**src/rtl/mult_accum_pkg.sv**
```systemverilog
// Shared definitions for the mult_accum product accumulator: FSM encoding,
// default group length and counter sizing helper.
package mult_accum_pkg;

    typedef enum logic {
        ST_ACC  = 1'b0,
        ST_HOLD = 1'b1
    } state_t;

    localparam int LEN_DEFAULT = 4;

    function automatic int cnt_width(input int len);
        return $clog2(len);
    endfunction

endpackage

```
**src/rtl/mult_accum_if.sv**
```systemverilog
// Product input / result output bundle between multiplier, accumulator and sink.
// master = upstream driver side, slave = accumulator side.
interface mult_accum_if #(
    parameter int width = 8,
    parameter int ACC_W = 2*width + 4
);
    logic                    prod_valid;
    logic signed [2*width-1:0] prod;
    logic                    res_valid;
    logic                    res_ready;
    logic signed [ACC_W-1:0] res;

    modport master (
        output prod_valid,
        output prod,
        output res_ready,
        input  res_valid,
        input  res
    );

    modport slave (
        input  prod_valid,
        input  prod,
        input  res_ready,
        output res_valid,
        output res
    );
endinterface

```
**src/rtl/mult_accum_acc_sat_add.sv**
```systemverilog
// Signed ACC_W-bit adder with overflow detect; clamps to the signed range
// when MULT_ACCUM_SAT_EN is defined, otherwise wraps.
module acc_sat_add #(
    parameter int ACC_W = 20
) (
    input  logic signed [ACC_W-1:0] a,
    input  logic signed [ACC_W-1:0] b,
    output logic signed [ACC_W-1:0] sum,
    output logic                    ovf
);
    logic signed [ACC_W-1:0] raw;

    always_comb begin
        raw = a + b;
        // Overflow only when both operands share a sign the result lacks.
        ovf = (a[ACC_W-1] == b[ACC_W-1]) && (raw[ACC_W-1] != a[ACC_W-1]);
`ifdef MULT_ACCUM_SAT_EN
        if (ovf) begin
            sum = a[ACC_W-1] ? {1'b1, {(ACC_W-1){1'b0}}}
                             : {1'b0, {(ACC_W-1){1'b1}}};
        end else begin
            sum = raw;
        end
`else
        sum = raw;
`endif
    end

endmodule

```
**src/rtl/mult_accum.sv**
```systemverilog
// Accumulates LEN signed products into one result with a valid/ready output.
// Optional clamp on overflow: define MULT_ACCUM_SAT_EN.
module mult_accum
    import mult_accum_pkg::*;
#(
    parameter int width = 8,
    parameter int LEN   = LEN_DEFAULT,
    parameter int ACC_W = 2*width + 4
) (
    input  logic         clk,
    input  logic         rst_n,
    input  logic         clr,
    mult_accum_if.slave  bus,
    output logic         busy,
    output logic         ovf,
    output logic         drop
);
    localparam int CNT_W = cnt_width(LEN);
    localparam logic [CNT_W-1:0] CNT_LAST = CNT_W'(LEN - 1);

    state_t                  state_reg, state_next;
    logic signed [ACC_W-1:0] acc_reg, acc_next;
    logic [CNT_W-1:0]        cnt_reg, cnt_next;
    logic signed [ACC_W-1:0] res_reg, res_next;
    logic                    res_valid_reg, res_valid_next;
    logic                    ovf_reg, ovf_next;
    logic                    drop_reg, drop_next;

    logic signed [ACC_W-1:0] prod_ext;
    logic signed [ACC_W-1:0] sum;
    logic                    add_ovf;

    assign prod_ext = ACC_W'(bus.prod);

    acc_sat_add #(
        .ACC_W (ACC_W)
    ) u_add (
        .a   (acc_reg),
        .b   (prod_ext),
        .sum (sum),
        .ovf (add_ovf)
    );

    always_ff @(posedge clk) begin
        if (!rst_n) begin
            state_reg     <= ST_ACC;
            acc_reg       <= '0;
            cnt_reg       <= '0;
            res_reg       <= '0;
            res_valid_reg <= 1'b0;
            ovf_reg       <= 1'b0;
            drop_reg      <= 1'b0;
        end else begin
            state_reg     <= state_next;
            acc_reg       <= acc_next;
            cnt_reg       <= cnt_next;
            res_reg       <= res_next;
            res_valid_reg <= res_valid_next;
            ovf_reg       <= ovf_next;
            drop_reg      <= drop_next;
        end
    end

    always_comb begin
        state_next     = state_reg;
        acc_next       = acc_reg;
        cnt_next       = cnt_reg;
        res_next       = res_reg;
        res_valid_next = res_valid_reg;
        ovf_next       = ovf_reg;
        drop_next      = 1'b0;

        if (clr) begin
            // res keeps its last value; only the control/accumulation state clears.
            state_next     = ST_ACC;
            acc_next       = '0;
            cnt_next       = '0;
            res_valid_next = 1'b0;
            ovf_next       = 1'b0;
        end else begin
            case (state_reg)
                ST_ACC: begin
                    if (bus.prod_valid) begin
                        ovf_next = ovf_reg | add_ovf;
                        if (cnt_reg == CNT_LAST) begin
                            res_next       = sum;
                            res_valid_next = 1'b1;
                            acc_next       = '0;
                            cnt_next       = '0;
                            state_next     = ST_HOLD;
                        end else begin
                            acc_next = sum;
                            cnt_next = cnt_reg + 1'b1;
                        end
                    end
                end
                ST_HOLD: begin
                    if (bus.res_ready) begin
                        res_valid_next = 1'b0;
                        state_next     = ST_ACC;
                        // A product arriving on the handshake cycle opens the next group.
                        if (bus.prod_valid) begin
                            acc_next = prod_ext;
                            cnt_next = CNT_W'(1);
                        end
                    end else if (bus.prod_valid) begin
                        drop_next = 1'b1;
                    end
                end
                default: begin
                    state_next = ST_ACC;
                end
            endcase
        end
    end

    assign bus.res       = res_reg;
    assign bus.res_valid = res_valid_reg;
    assign busy          = (cnt_reg != '0);
    assign ovf           = ovf_reg;
    assign drop          = drop_reg;

endmodule

```
**src/flat_wrapper.sv**
```systemverilog
// flat-port wrapper written by rule: the top's interface ports become plain ports
module mult_accum_flat import mult_accum_pkg::*;
#(
    parameter int width = 8,
    parameter int LEN   = LEN_DEFAULT,
    parameter int ACC_W = 2*width + 4
)
  (clk, rst_n, clr, busy, ovf, drop, bus_prod_valid, bus_prod, bus_res_ready, bus_res_valid, bus_res);
  mult_accum_if #(.width(width), .ACC_W(ACC_W)) bus_i ();
  input  logic clk;
  input  logic rst_n;
  input  logic clr;
  output logic busy;
  output logic ovf;
  output logic drop;
  input wire logic [$bits(bus_i.prod_valid)-1:0] bus_prod_valid;
  input wire logic [$bits(bus_i.prod)-1:0] bus_prod;
  input wire logic [$bits(bus_i.res_ready)-1:0] bus_res_ready;
  output wire logic [$bits(bus_i.res_valid)-1:0] bus_res_valid;
  output wire logic [$bits(bus_i.res)-1:0] bus_res;
  assign bus_i.prod_valid = bus_prod_valid;
  assign bus_i.prod = bus_prod;
  assign bus_i.res_ready = bus_res_ready;
  assign bus_res_valid = bus_i.res_valid;
  assign bus_res = bus_i.res;
  mult_accum #(.width(width), .LEN(LEN), .ACC_W(ACC_W)) u_core (.clk(clk), .rst_n(rst_n), .clr(clr), .bus(bus_i), .busy(busy), .ovf(ovf), .drop(drop));
endmodule
```
**config.mk**
```make
export PLATFORM = asap7
export DESIGN_NAME = mult_accum_flat
export DESIGN_NICKNAME = d
export VERILOG_FILES = /design/src/rtl/mult_accum_pkg.sv /design/src/rtl/mult_accum_if.sv /design/src/rtl/mult_accum_acc_sat_add.sv /design/src/rtl/mult_accum.sv /design/src/flat_wrapper.sv
export SDC_FILE = /design/constraint.sdc
export NUM_CORES = 1
export LEC_CHECK = 0
export ABC_AREA = 1
export BUFFER_PORTS_ARGS = -buffer_cell BUFx2_ASAP7_75t_R
export CAP_MARGIN = 20
export CORE_UTILIZATION = 54
export CORNER = TC
export CTS_CLUSTER_DIAMETER = 20
export CTS_CLUSTER_SIZE = 10
export DETAILED_ROUTE_END_ITERATION = 6
export PLACE_DENSITY = 0.85
export SLEW_MARGIN = 20
export SYNTH_ARGS = -nofsm -noshare
export SYNTH_HDL_FRONTEND = slang
export SYNTH_HIERARCHICAL = 1
export SYNTH_MINIMUM_KEEP_SIZE = 0
export SYNTH_SLANG_ARGS = --single-unit
export TNS_END_PERCENT = 1
```
**constraint.sdc**
```tcl
# times in ps, capacitances in fF
create_clock -name clk -period 330 [get_ports clk]
set_input_delay 66 -clock clk [delete_from_list [all_inputs] [get_ports clk]]
set_output_delay 66 -clock clk [all_outputs]
set_load 3 [all_outputs]
```
==> key figures, run 1 <==
Critical path
  • Maximum fanout encountered on the critical timing path: 3
  • FF-to-FF End: u_core/acc_reg[18]$_SDFFE_PP0P_
  • Worst Path Required: 376 ps
  • Startpoint-to-endpoint class of the critical path: reg -> reg
  • Kind of end point of the critical path: flip-flop
  • Arrival @ worst endpoint: 392 ps
  • Worst Reg-to-Reg Cells: 15
  • Cell-by-cell listing of the critical path: INVx1 -> NAND2x1 -> INVx2 -> FAx1 -> NOR2x1 -> OAI21x1 -> OAI21x1 -> NAND2x1 -> AOI21x1 -> AOI21x1 -> XOR2x1 -> INVx1 -> NOR2x1 -> OAI21x1 -> INVx1
  • Max stage delay cell, worst path: DFFHQNx1_ASAP7_75t_R
  • Worst-case register-to-register setup slack: -16 ps
  • Setup crit start kind: flip-flop
  • Reg-to-Reg Start: u_core/acc_reg[0]$_SDFFE_PP0P_
  • Crit path largest cell delay: 61 ps

Power
  • Maximum resistive drop on vdd: 0.00278 V
  • Logic gate share of total power: 0.367
  • PD cells: 6240 nW/um2
  • Int Power: 0.000249 W
  • Proportion of power drawn by flip-flops and latches: 0.445
  • Standby leakage power: 54.2 nW
  • Fraction of power consumed by the clock network: 0.188
  • Net switching power: 0.000139 W
  • Net Sw Frac: 0.358

Floorplan
  • Placeable core area: 101 um2
  • Die width: 12.2 um
  • Row cnt: 37
  • Initial cell density of the core: 0.555
  • Number of ports placed on the die boundary: 45
  • Area enclosed by the die boundary: 149 um2
  • Die boundary height: 12.2 um

STA
  • Unrepaired setup endpoints after global routing: yes
  • Period minus WS final: 346 ps
  • Final Slew Violations: 0
  • Final hold slack: 23.8 ps
  • Count of endpoints failing setup in the final report: 8
  • Final hold violation count: 0
  • Fmax: 2.89 GHz
  • Slew at the pin closest to its max-slew limit: 151 ps
  • Clk_skew: 5.52 ps
  • Worst Setup Slack, final: -16.2 ps
  • Slew Limit Headroom: 0.528
  • Post-route clock period utilization: 1.05

Global routing
  • First-pass GRT wire length: 1.61 mm
  • Vias in the first global route: 3711
  • Total global-route track usage: 0.0814
  • Global-route congestion overflow total: 0
  • Largest net degree at the start of global routing: 41

Routing
  • Number of vias per cell after detailed routing: 5.95
  • Post-detailed-route wirelength per cell: 1.50 um
  • DRC violation total after the first TritonRoute iteration: 9
  • Drt first pass iters: 4
  • Number of vias after detailed routing: 3697
  • Final routed DRC violation total: 0
  • Total Wirelength: 929 um
  • Post-route ant nets: 0

Final layout
  • Nets: 569
  • Area taken by multi-input logic gates: 35.7 um2
  • Most common cell after layout, fill and taps aside: INVx1_ASAP7_75t_R
  • Ant diodes: 0
  • Commonest cells after routing, fill and taps aside: 98 x INVx1_ASAP7_75t_R, 58 x OAI21x1_ASAP7_75t_R, 51 x BUFx2_ASAP7_75t_R
  • Area occupied by registers: 13.4 um2
  • Final standard cell count with taps included and fillers excluded: 621
  • Signed area change from the synthesized netlist to the final layout: 10.4%
  • Number of filler cells placed in the layout: 554
  • Post-route standard cell area excluding fillers: 62.2 um2
  • Share of cells above drive strength 1: 0.353

Yosys
  • XOR/XNOR share of the synthesized area: 0.108
  • Yosys reg bits: 46
  • Gate count after technology mapping: 492
  • Post-synthesis instance area: 56.3 um2
  • Compound-cell area share of the yosys netlist: 0.267
  • Syn_nets: 514
  • Mean Syn Cell Area: 0.114 um2
  • Number of warning messages in the yosys log: 34
  • Simple-gate portion of the synthesized area: 0.256
  • Sequential share of the synthesized area: 0.238
  • Post-synthesis share of cell area spent on full adders, half adders and majority gates: 0.00363
  • Count of distinct cell types in the synthesized netlist: 29
  • Main combinational cell family by area after synthesis: compound AO/OA/AOI/OAI gates

Worst hold path
  • Worst Hold Path Cells: 2
  • Hold crit path type: in -> reg
  • Terminating pin of the worst hold path: u_core/drop$_SDFF_PP0_
  • Worst min-delay path startpoint: bus_prod_valid

Placed design
  • Half-perimeter wire length after placement: 748 um
  • Post-placement cell count: 614
  • Area post-placement: 61.6 um2
  • Port Buffers: 44
  • Post-placement worst setup slack: -45.4 ps
  • Global placer's final weighted congestion: 0.562

Clock tree
  • CTS Root Buffer Type: BUFx2_ASAP7_75t_R
  • CTS max path bufs: 2
  • Hold-fix buffers, CTS: 0
  • Clock-pin slew reported for the worst setup and hold paths after clock tree synthesis: 41 ps
  • Clock net sink count: 46
  • Clock latency on the worst-skew pair: 56 ps
  • Total CTS buffers: 5
  • TritonCTS clock tree: built
  • H-tree Lvls: 2

Run status
  • Status: finished, violations left
  • Violations in the final reports: setup timing

Run
  • Reported max-cap violation count: 0
routing by layer:
metal,track usage,vias up,wire length (um),share of wire
M1,-,1578,-,-
M2,0.181,1919,363,0.39
M3,0.167,171,463,0.50
M4,0.0249,29,72,0.078
M5,0.0229,0,31,0.033
M6,0,0,0,0
M7,0,-,0,0
power groups by stage:
stage	clock network (W)	registers, W	logic [W]
after global placement	0	0.000180	0.000140
after CTS	0.0000750	0.000172	0.000143
after floorplan	0	0.000179	0.000120
final	0.0000728	0.000172	0.000142
after global routing	0.0000795	0.000173	0.000149
after detailed placement	0	0.000180	0.000142
cells by family (layout without fill, tap and decap cells):
group	Yosys count	count (layout)
simple gates	140	140
compound gates	136	136
buf+inv	132	187
flops	46	46
xor+xnor	37	37
fa+ha+maj	1	1
cell type report:
cell class	count	share of cell area
multi-input combinational	314	0.574
sequential	46	0.216
inverter	115	0.0849
timing repair buffer	65	0.0821
tap	74	0.0347
clock buffer	7	0.00821
repair_timing:
action                                  4_1_cts  5_1_grt
endpoints found under the setup margin       12       18
resized for setup                             1        4
pin swaps                                     9        3
setup buffers                                 0        0
Yosys cell counts:
cell type,n,share of area
INVx1_ASAP7_75t_R,104,0.081
OAI21x1_ASAP7_75t_R,58,0.12
AOI21x1_ASAP7_75t_R,46,0.095
DFFHQNx1_ASAP7_75t_R,46,0.24
AND2x2_ASAP7_75t_R,35,0.054
NOR2x1_ASAP7_75t_R,35,0.054
NAND2x1_ASAP7_75t_R,32,0.050
NOR2x2_ASAP7_75t_R,25,0.065
AO21x1_ASAP7_75t_R,24,0.037
XOR2x2_ASAP7_75t_R,22,0.063
INVx2_ASAP7_75t_R,11,0.011
BUFx6f_ASAP7_75t_R,7,0.018
OA21x2_ASAP7_75t_R,7,0.013
XNOR2x2_ASAP7_75t_R,6,0.017
XOR2x1_ASAP7_75t_R,5,0.016
BUFx3_ASAP7_75t_R,4,0.0062
XNOR2x1_ASAP7_75t_R,4,0.012
NAND2x2_ASAP7_75t_R,3,0.0078
NAND3x1_ASAP7_75t_R,3,0.0085
AND3x1_ASAP7_75t_R,2,0.0031
BUFx2_ASAP7_75t_R,2,0.0026
BUFx4f_ASAP7_75t_R,2,0.0041
BUFx5_ASAP7_75t_R,2,0.0041
OR2x2_ASAP7_75t_R,2,0.0031
AND2x4_ASAP7_75t_R,1,0.0026
AO21x2_ASAP7_75t_R,1,0.0018
FAx1_ASAP7_75t_R,1,0.0036
NAND3x2_ASAP7_75t_R,1,0.0052
OR2x4_ASAP7_75t_R,1,0.0021
worst max path at each step:
stage	depth (start not counted)	endpoint	slack [ps]	start
global route	15	u_core/acc_reg[14]$_SDFFE_PP0P_	-37	u_core/acc_reg[0]$_SDFFE_PP0P_
finish	15	u_core/acc_reg[18]$_SDFFE_PP0P_	-16	u_core/acc_reg[0]$_SDFFE_PP0P_
detailed placement	15	u_core/acc_reg[14]$_SDFFE_PP0P_	-45	bus_prod[0]
floorplan	15	u_core/acc_reg[18]$_SDFFE_PP0P_	-14	u_core/acc_reg[0]$_SDFFE_PP0P_
global placement	15	u_core/acc_reg[18]$_SDFFE_PP0P_	-39	bus_prod[0]
CTS	15	u_core/acc_reg[18]$_SDFFE_PP0P_	-17	u_core/acc_reg[0]$_SDFFE_PP0P_
per-stage QoR:
step                      utilization  setup TNS [ps]  total power (W)
final                           0.613           -51.9         0.000388
after global routing            0.613            -251         0.000401
after CTS                       0.612           -53.6         0.000390
after detailed placement        0.607            -338         0.000322
after global placement          0.607            -273         0.000320
after floorplan                     -           -39.4         0.000300
critical path: cells and delay by family (launching register included):
family	cells	cell delay (ps)
and+or+nand+nor	4	71
buffers and inverters	4	51
xor gates and xnor gates	1	28
AOI/OAI and AO/OA	5	88
adders and majority gates	1	33
DFF	1	61
No activity file was read; power rests on OpenSTA's default activity.
==> run 2: changes to the inputs <==
--- a/config.mk
+++ b/config.mk
@@ -6,8 +6,9 @@
 export NUM_CORES = 1
 export LEC_CHECK = 0
 export ABC_AREA = 1
-export BUFFER_PORTS_ARGS = -buffer_cell BUFx2_ASAP7_75t_R
+export BUFFER_PORTS_ARGS = -buffer_cell BUFx4_ASAP7_75t_R
 export CAP_MARGIN = 20
+export CORE_ASPECT_RATIO = 1.75
 export CORE_UTILIZATION = 54
 export CORNER = TC
 export CTS_CLUSTER_DIAMETER = 20
==> run 2 against run 1 <==
The run still ends with setup timing unresolved; power rose by 11%; worst hold slack improved by 5.9 ps; worst setup slack improved by 5.4 ps.
==> key figures, run 2 (synthesis gave the netlist of run 1 again) <==
Final layout
  • Share of cells above drive strength 1: 0.363
  • Number of filler cells placed in the layout: 553
  • Area taken by multi-input logic gates: 35.7 um2
  • Nets: 577
  • Ant diodes: 0
  • Signed area change from the synthesized netlist to the final layout: 16.1%
  • Commonest cells after routing, fill and taps aside: 98 x INVx1_ASAP7_75t_R, 58 x OAI21x1_ASAP7_75t_R, 49 x BUFx4_ASAP7_75t_R
  • Area occupied by registers: 13.4 um2
  • Most common cell after layout, fill and taps aside: INVx1_ASAP7_75t_R
  • Post-Route Utilization: 0.644

Routing
  • Number of vias after detailed routing: 3758
  • Post-route ant nets: 0
  • Final routed DRC violation total: 0
  • Post-detailed-route wirelength per cell: 1.46 um
  • Number of vias per cell after detailed routing: 5.75
  • DRC violation total after the first TritonRoute iteration: 10
  • Total Wirelength: 952 um
  • Drt first pass iters: 2

Global routing
  • Total global-route track usage: 0.0808
  • Global-route congestion overflow total: 0
  • Vias in the first global route: 3868
  • Largest net degree at the start of global routing: 41
  • First-pass GRT wire length: 1.62 mm

Floorplan
  • Row cnt: 49
  • Die width: 9.72 um
  • Number of ports placed on the die boundary: 45
  • Placeable core area: 101 um2
  • Die boundary height: 15.5 um
  • Area enclosed by the die boundary: 151 um2
  • Initial cell density of the core: 0.555

Power
  • Proportion of power drawn by flip-flops and latches: 0.401
  • PD cells: 6600 nW/um2
  • Standby leakage power: 59.5 nW
  • Maximum resistive drop on vdd: 0.00200 V
  • Logic gate share of total power: 0.344
  • Int Power: 0.000287 W
  • Design Power: 0.000431 W
  • Net Sw Frac: 0.334
  • Fraction of power consumed by the clock network: 0.255
  • Net switching power: 0.000144 W

Clock tree
  • H-tree Lvls: 2
  • Total CTS buffers: 5
  • CTS max path bufs: 2
  • Clock net sink count: 46
  • Clock latency on the worst-skew pair: 58 ps
  • Clock-pin slew reported for the worst setup and hold paths after clock tree synthesis: 27 ps
  • TritonCTS clock tree: built
  • Hold-fix buffers, CTS: 0
  • CTS Root Buffer Type: BUFx4_ASAP7_75t_R

Critical path
  • Worst Path Required: 377 ps
  • Maximum fanout encountered on the critical timing path: 3
  • Arrival @ worst endpoint: 388 ps
  • Startpoint-to-endpoint class of the critical path: reg -> reg
  • Setup crit start kind: flip-flop
  • Kind of end point of the critical path: flip-flop

STA
  • Worst Setup Slack, final: -10.8 ps
  • Slew Limit Headroom: 0.523
  • Unrepaired setup endpoints after global routing: yes
  • Final hold violation count: 0
  • Period minus WS final: 341 ps
  • Slew at the pin closest to its max-slew limit: 153 ps
  • Count of endpoints failing setup in the final report: 4
  • Final Slew Violations: 0
  • Clk_skew: 3.26 ps
  • Final hold slack: 29.8 ps
  • Total negative slack for setup checks: -25.4 ps
  • Post-route clock period utilization: 1.03
  • Fmax: 2.93 GHz

Placed design
  • Port Buffers: 44
  • Post-placement worst setup slack: -44.7 ps
  • Global placer's final weighted congestion: 0.530
  • Half-perimeter wire length after placement: 780 um

Run
  • Reported max-cap violation count: 0

Run status
  • Violations in the final reports: setup timing
  • Status: finished, violations left

Worst hold path
  • Hold crit path type: in -> reg
[run 2: critical path, stage by stage (launching register included)]
cell                  delay, ps
DFFHQNx1_ASAP7_75t_R         59
INVx1_ASAP7_75t_R            16
NAND2x1_ASAP7_75t_R          18
INVx2_ASAP7_75t_R            13
FAx1_ASAP7_75t_R             30
NOR2x1_ASAP7_75t_R           19
OAI21x1_ASAP7_75t_R          19
OAI21x1_ASAP7_75t_R          15
NAND2x1_ASAP7_75t_R          22
AOI21x1_ASAP7_75t_R          23
AOI21x1_ASAP7_75t_R          20
XOR2x1_ASAP7_75t_R           28
INVx1_ASAP7_75t_R            13
NOR2x1_ASAP7_75t_R           13
OAI21x1_ASAP7_75t_R          11
INVx1_ASAP7_75t_R            10
[run 2: final cells by class]
cell class                 instances  share of cell area
multi-input combinational        314               0.547
clock buffer                       7              0.0141
inverter                         115              0.0808
timing repair buffer              73               0.108
sequential                        46               0.205
clock inverter                     1             0.00112
tap                               98              0.0437
[run 2: repair_timing]
action,in CTS,in global routing
pin swaps,8,4
endpoints found under the setup margin,10,15
gates resized for setup,0,5
setup buffers,1,0
[run 2: path summary, 6_finish.rpt]
path,startpoint,endpoint,slack (ps),cells after the start
worst max-delay path,u_core/acc_reg[0]$_SDFFE_PP0P_,u_core/acc_reg[18]$_SDFFE_PP0P_,-11,15
worst min-delay path,bus_prod_valid,u_core/drop$_SDFF_PP0_,30,2
worst max register to register,u_core/acc_reg[0]$_SDFFE_PP0P_,u_core/acc_reg[18]$_SDFFE_PP0P_,-11,15
worst min register to register,u_core/acc_reg[7]$_SDFFE_PP0P_,u_core/acc_reg[7]$_SDFFE_PP0P_,67,3
[run 2: stage by stage]
| stage | instances | area, um2 |
|---|---|---|
| 2_1_floorplan | 492 | 56.3 |
| 3_3_place_gp | 645 | 64.2 |
| 5_1_grt | 654 | 65.3 |
| 4_1_cts | 654 | 65.3 |
| 3_5_place_dp | 645 | 64.2 |
| 6_report | 654 | 65.3 |
[run 2: per-layer routing]
layer / global-route usage / wire [um]
M3: 0.197 / 547
M7: 0 / 0
M6: 0 / 0
M5: 0.0242 / 29
M4: 0.0198 / 53
M2: 0.144 / 322
[run 2: power by group through the flow]
stage | sequential (W) | combinational, W | clock, W
final | 0.000173 | 0.000148 | 0.000110
after global placement | 0.000180 | 0.000146 | 0
after CTS | 0.000173 | 0.000149 | 0.000111
after floorplan | 0.000179 | 0.000120 | 0
after global routing | 0.000173 | 0.000155 | 0.000114
after detailed placement | 0.000180 | 0.000148 | 0
==> run 3: changes to the inputs <==
--- a/config.mk
+++ b/config.mk
@@ -14,7 +14,9 @@
 export CTS_CLUSTER_DIAMETER = 20
 export CTS_CLUSTER_SIZE = 10
 export DETAILED_ROUTE_END_ITERATION = 6
+export GPL_TIMING_DRIVEN = 0
 export PLACE_DENSITY = 0.85
+export REMOVE_ABC_BUFFERS = 1
 export SLEW_MARGIN = 20
 export SYNTH_ARGS = -nofsm -noshare
 export SYNTH_HDL_FRONTEND = slang
==> run 3 against run 2 <==
The flow still finishes with violations (setup timing); worst hold slack got worse by 0.49 ps; first-iteration DRC count rose to 5.6 times the previous value; die area did not move.
==> key figures, run 3 (synthesis gave the netlist of run 1 again) <==
Routing
  • Total Wirelength: 939 um
  • Final routed DRC violation total: 0
  • Number of vias after detailed routing: 3649
  • Post-route ant nets: 0
  • Number of vias per cell after detailed routing: 5.72
  • Drt first pass iters: 4
  • Post-detailed-route wirelength per cell: 1.47 um
  • DRC violation total after the first TritonRoute iteration: 56

Run status
  • Violations in the final reports: setup timing
  • Status: finished, violations left

Critical path
  • Worst-case register-to-register setup slack: -20 ps
  • Kind of end point of the critical path: flip-flop
  • Reg-to-Reg Start: u_core/acc_reg[0]$_SDFFE_PP0P_
  • Worst Path Buf+Inv: 3
  • Arrival @ worst endpoint: 397 ps
  • Worst Reg-to-Reg Cells: 14
  • Crit path largest cell delay: 62 ps
  • Startpoint-to-endpoint class of the critical path: reg -> reg
  • Worst Path Required: 377 ps
  • Cell-by-cell listing of the critical path: INVx1 -> NAND2x1 -> INVx2 -> FAx1 -> NOR2x1 -> OAI21x1 -> OAI21x1 -> NAND2x1 -> AOI21x1 -> AOI21x1 -> XOR2x1 -> BUFx3 -> OAI21x1 -> NOR2x2
  • FF-to-FF End: u_core/bus.res[18]$_SDFFE_PN0P_
  • Maximum fanout encountered on the critical timing path: 3
  • Setup crit start kind: flip-flop
  • Cell type group with the largest total delay on the critical path: compound AO/OA/AOI/OAI gates
  • Max stage delay cell, worst path: DFFHQNx1_ASAP7_75t_R
  • Cell repeated most along the worst path: OAI21x1_ASAP7_75t_R

Final layout
  • Final standard cell count with taps included and fillers excluded: 638
  • Nets: 561
  • Most common cell after layout, fill and taps aside: INVx1_ASAP7_75t_R
  • Post-route standard cell area excluding fillers: 64.3 um2
  • Share of cells above drive strength 1: 0.343
  • Commonest cells after routing, fill and taps aside: 99 x INVx1_ASAP7_75t_R, 58 x OAI21x1_ASAP7_75t_R, 49 x BUFx4_ASAP7_75t_R
  • Post-Route Utilization: 0.634
  • Ant diodes: 0
  • Signed area change from the synthesized netlist to the final layout: 14.3%

Floorplan
  • Initial cell density of the core: 0.555
  • Number of ports placed on the die boundary: 45
  • Area enclosed by the die boundary: 151 um2
  • Die width: 9.72 um
  • Row cnt: 49
  • Die boundary height: 15.5 um
  • Placeable core area: 101 um2

STA
  • Final Slew Violations: 0
  • Clk_skew: 4.35 ps
  • Post-route clock period utilization: 1.06
  • Period minus WS final: 350 ps
  • Final hold violation count: 0
  • Worst Setup Slack, final: -20.1 ps
  • Slew Limit Headroom: 0.420
  • Unrepaired setup endpoints after global routing: yes
  • Fmax: 2.86 GHz
  • Slew at the pin closest to its max-slew limit: 186 ps
  • Count of endpoints failing setup in the final report: 8
  • Final hold slack: 29.3 ps

Run
  • Reported max-cap violation count: 0

Global routing
  • Global-route congestion overflow total: 0
  • Total global-route track usage: 0.0827
  • First-pass GRT wire length: 1.65 mm
  • Vias in the first global route: 3826
  • Largest net degree at the start of global routing: 41

Placed design
  • Post-placement cell count: 620
  • Port Buffers: 44
  • Area post-placement: 62.1 um2
  • Global placer's final weighted congestion: 0.525
  • Half-perimeter wire length after placement: 768 um

Clock tree
  • Clock net sink count: 46
  • Total CTS buffers: 5
  • H-tree Lvls: 2
  • Clock latency on the worst-skew pair: 59 ps
  • CTS Root Buffer Type: BUFx4_ASAP7_75t_R
  • Hold-fix buffers, CTS: 0
  • TritonCTS clock tree: built
  • CTS max path bufs: 2
  • Clock-pin slew reported for the worst setup and hold paths after clock tree synthesis: 30 ps

Power
  • Maximum resistive drop on vdd: 0.00341 V
  • Design Power: 0.000442 W
  • Standby leakage power: 58.1 nW
  • PD cells: 6870 nW/um2

Worst hold path
  • Worst Hold Path Cells: 2
  • Worst min-delay path startpoint: bus_prod_valid
  • Hold crit path type: in -> reg
  • Terminating pin of the worst hold path: u_core/drop$_SDFF_PP0_
[run 3: cell types whose count changed in the layout (fill, tap and decap cells not counted), sizes merged]
cell	delta
BUF	-16
[run 3: how the worst max path moves through the flow]
stage	slack, ps	to	depth (start not counted)	from
6_report	-20	u_core/bus.res[18]$_SDFFE_PN0P_	14	u_core/acc_reg[0]$_SDFFE_PP0P_
3_5_place_dp	-69	u_core/acc_reg[18]$_SDFFE_PP0P_	15	bus_prod[0]
3_3_place_gp	-65	u_core/acc_reg[18]$_SDFFE_PP0P_	15	bus_prod[0]
4_1_cts	-31	u_core/acc_reg[18]$_SDFFE_PP0P_	15	u_core/acc_reg[0]$_SDFFE_PP0P_
2_1_floorplan	-23	u_core/acc_reg[18]$_SDFFE_PP0P_	15	u_core/acc_reg[0]$_SDFFE_PP0P_
5_1_grt	-39	u_core/acc_reg[18]$_SDFFE_PP0P_	15	u_core/acc_reg[0]$_SDFFE_PP0P_
[run 3: power by group]
group	switching, W	leakage [nW]	internal [W]
clock	0.0000606	1.60	0.0000654
combinational	0.0000833	46.4	0.0000597
sequential	0.00000368	10.2	0.000169
[run 3: area by class of cell]
class | count | area [um2]
fill | 553 | 37.1
multi-input combinational | 314 | 35.7
sequential | 46 | 13.4
timing repair buffer | 57 | 5.92
inverter | 115 | 5.26
tap | 98 | 2.86
clock buffer | 7 | 1.06
clock inverter | 1 | 0.117
[run 3: what timing repair did]
action                     in CTS  in global routing
gates cloned                    0                  0
setup buffers                   7                  1
pin swaps                      14                  9
resized for setup               1                  4
setup endpoints to repair      12                 17
[run 3: routing by layer]
layer	track usage	vias up	wire length [um]
M7	0	-	0
M6	0	0	0
M5	0.0288	0	36
M4	0.0153	39	27
M3	0.216	88	591
M2	0.130	1958	284
M1	-	1564	-
[run 3: metrics by stage]
step	worst slack (ps)	setup TNS, ps
2_1_floorplan	-23.2	-108
3_3_place_gp	-64.7	-640
3_5_place_dp	-69.0	-665
4_1_cts	-31.2	-209
5_1_grt	-38.6	-320
6_report	-20.1	-115
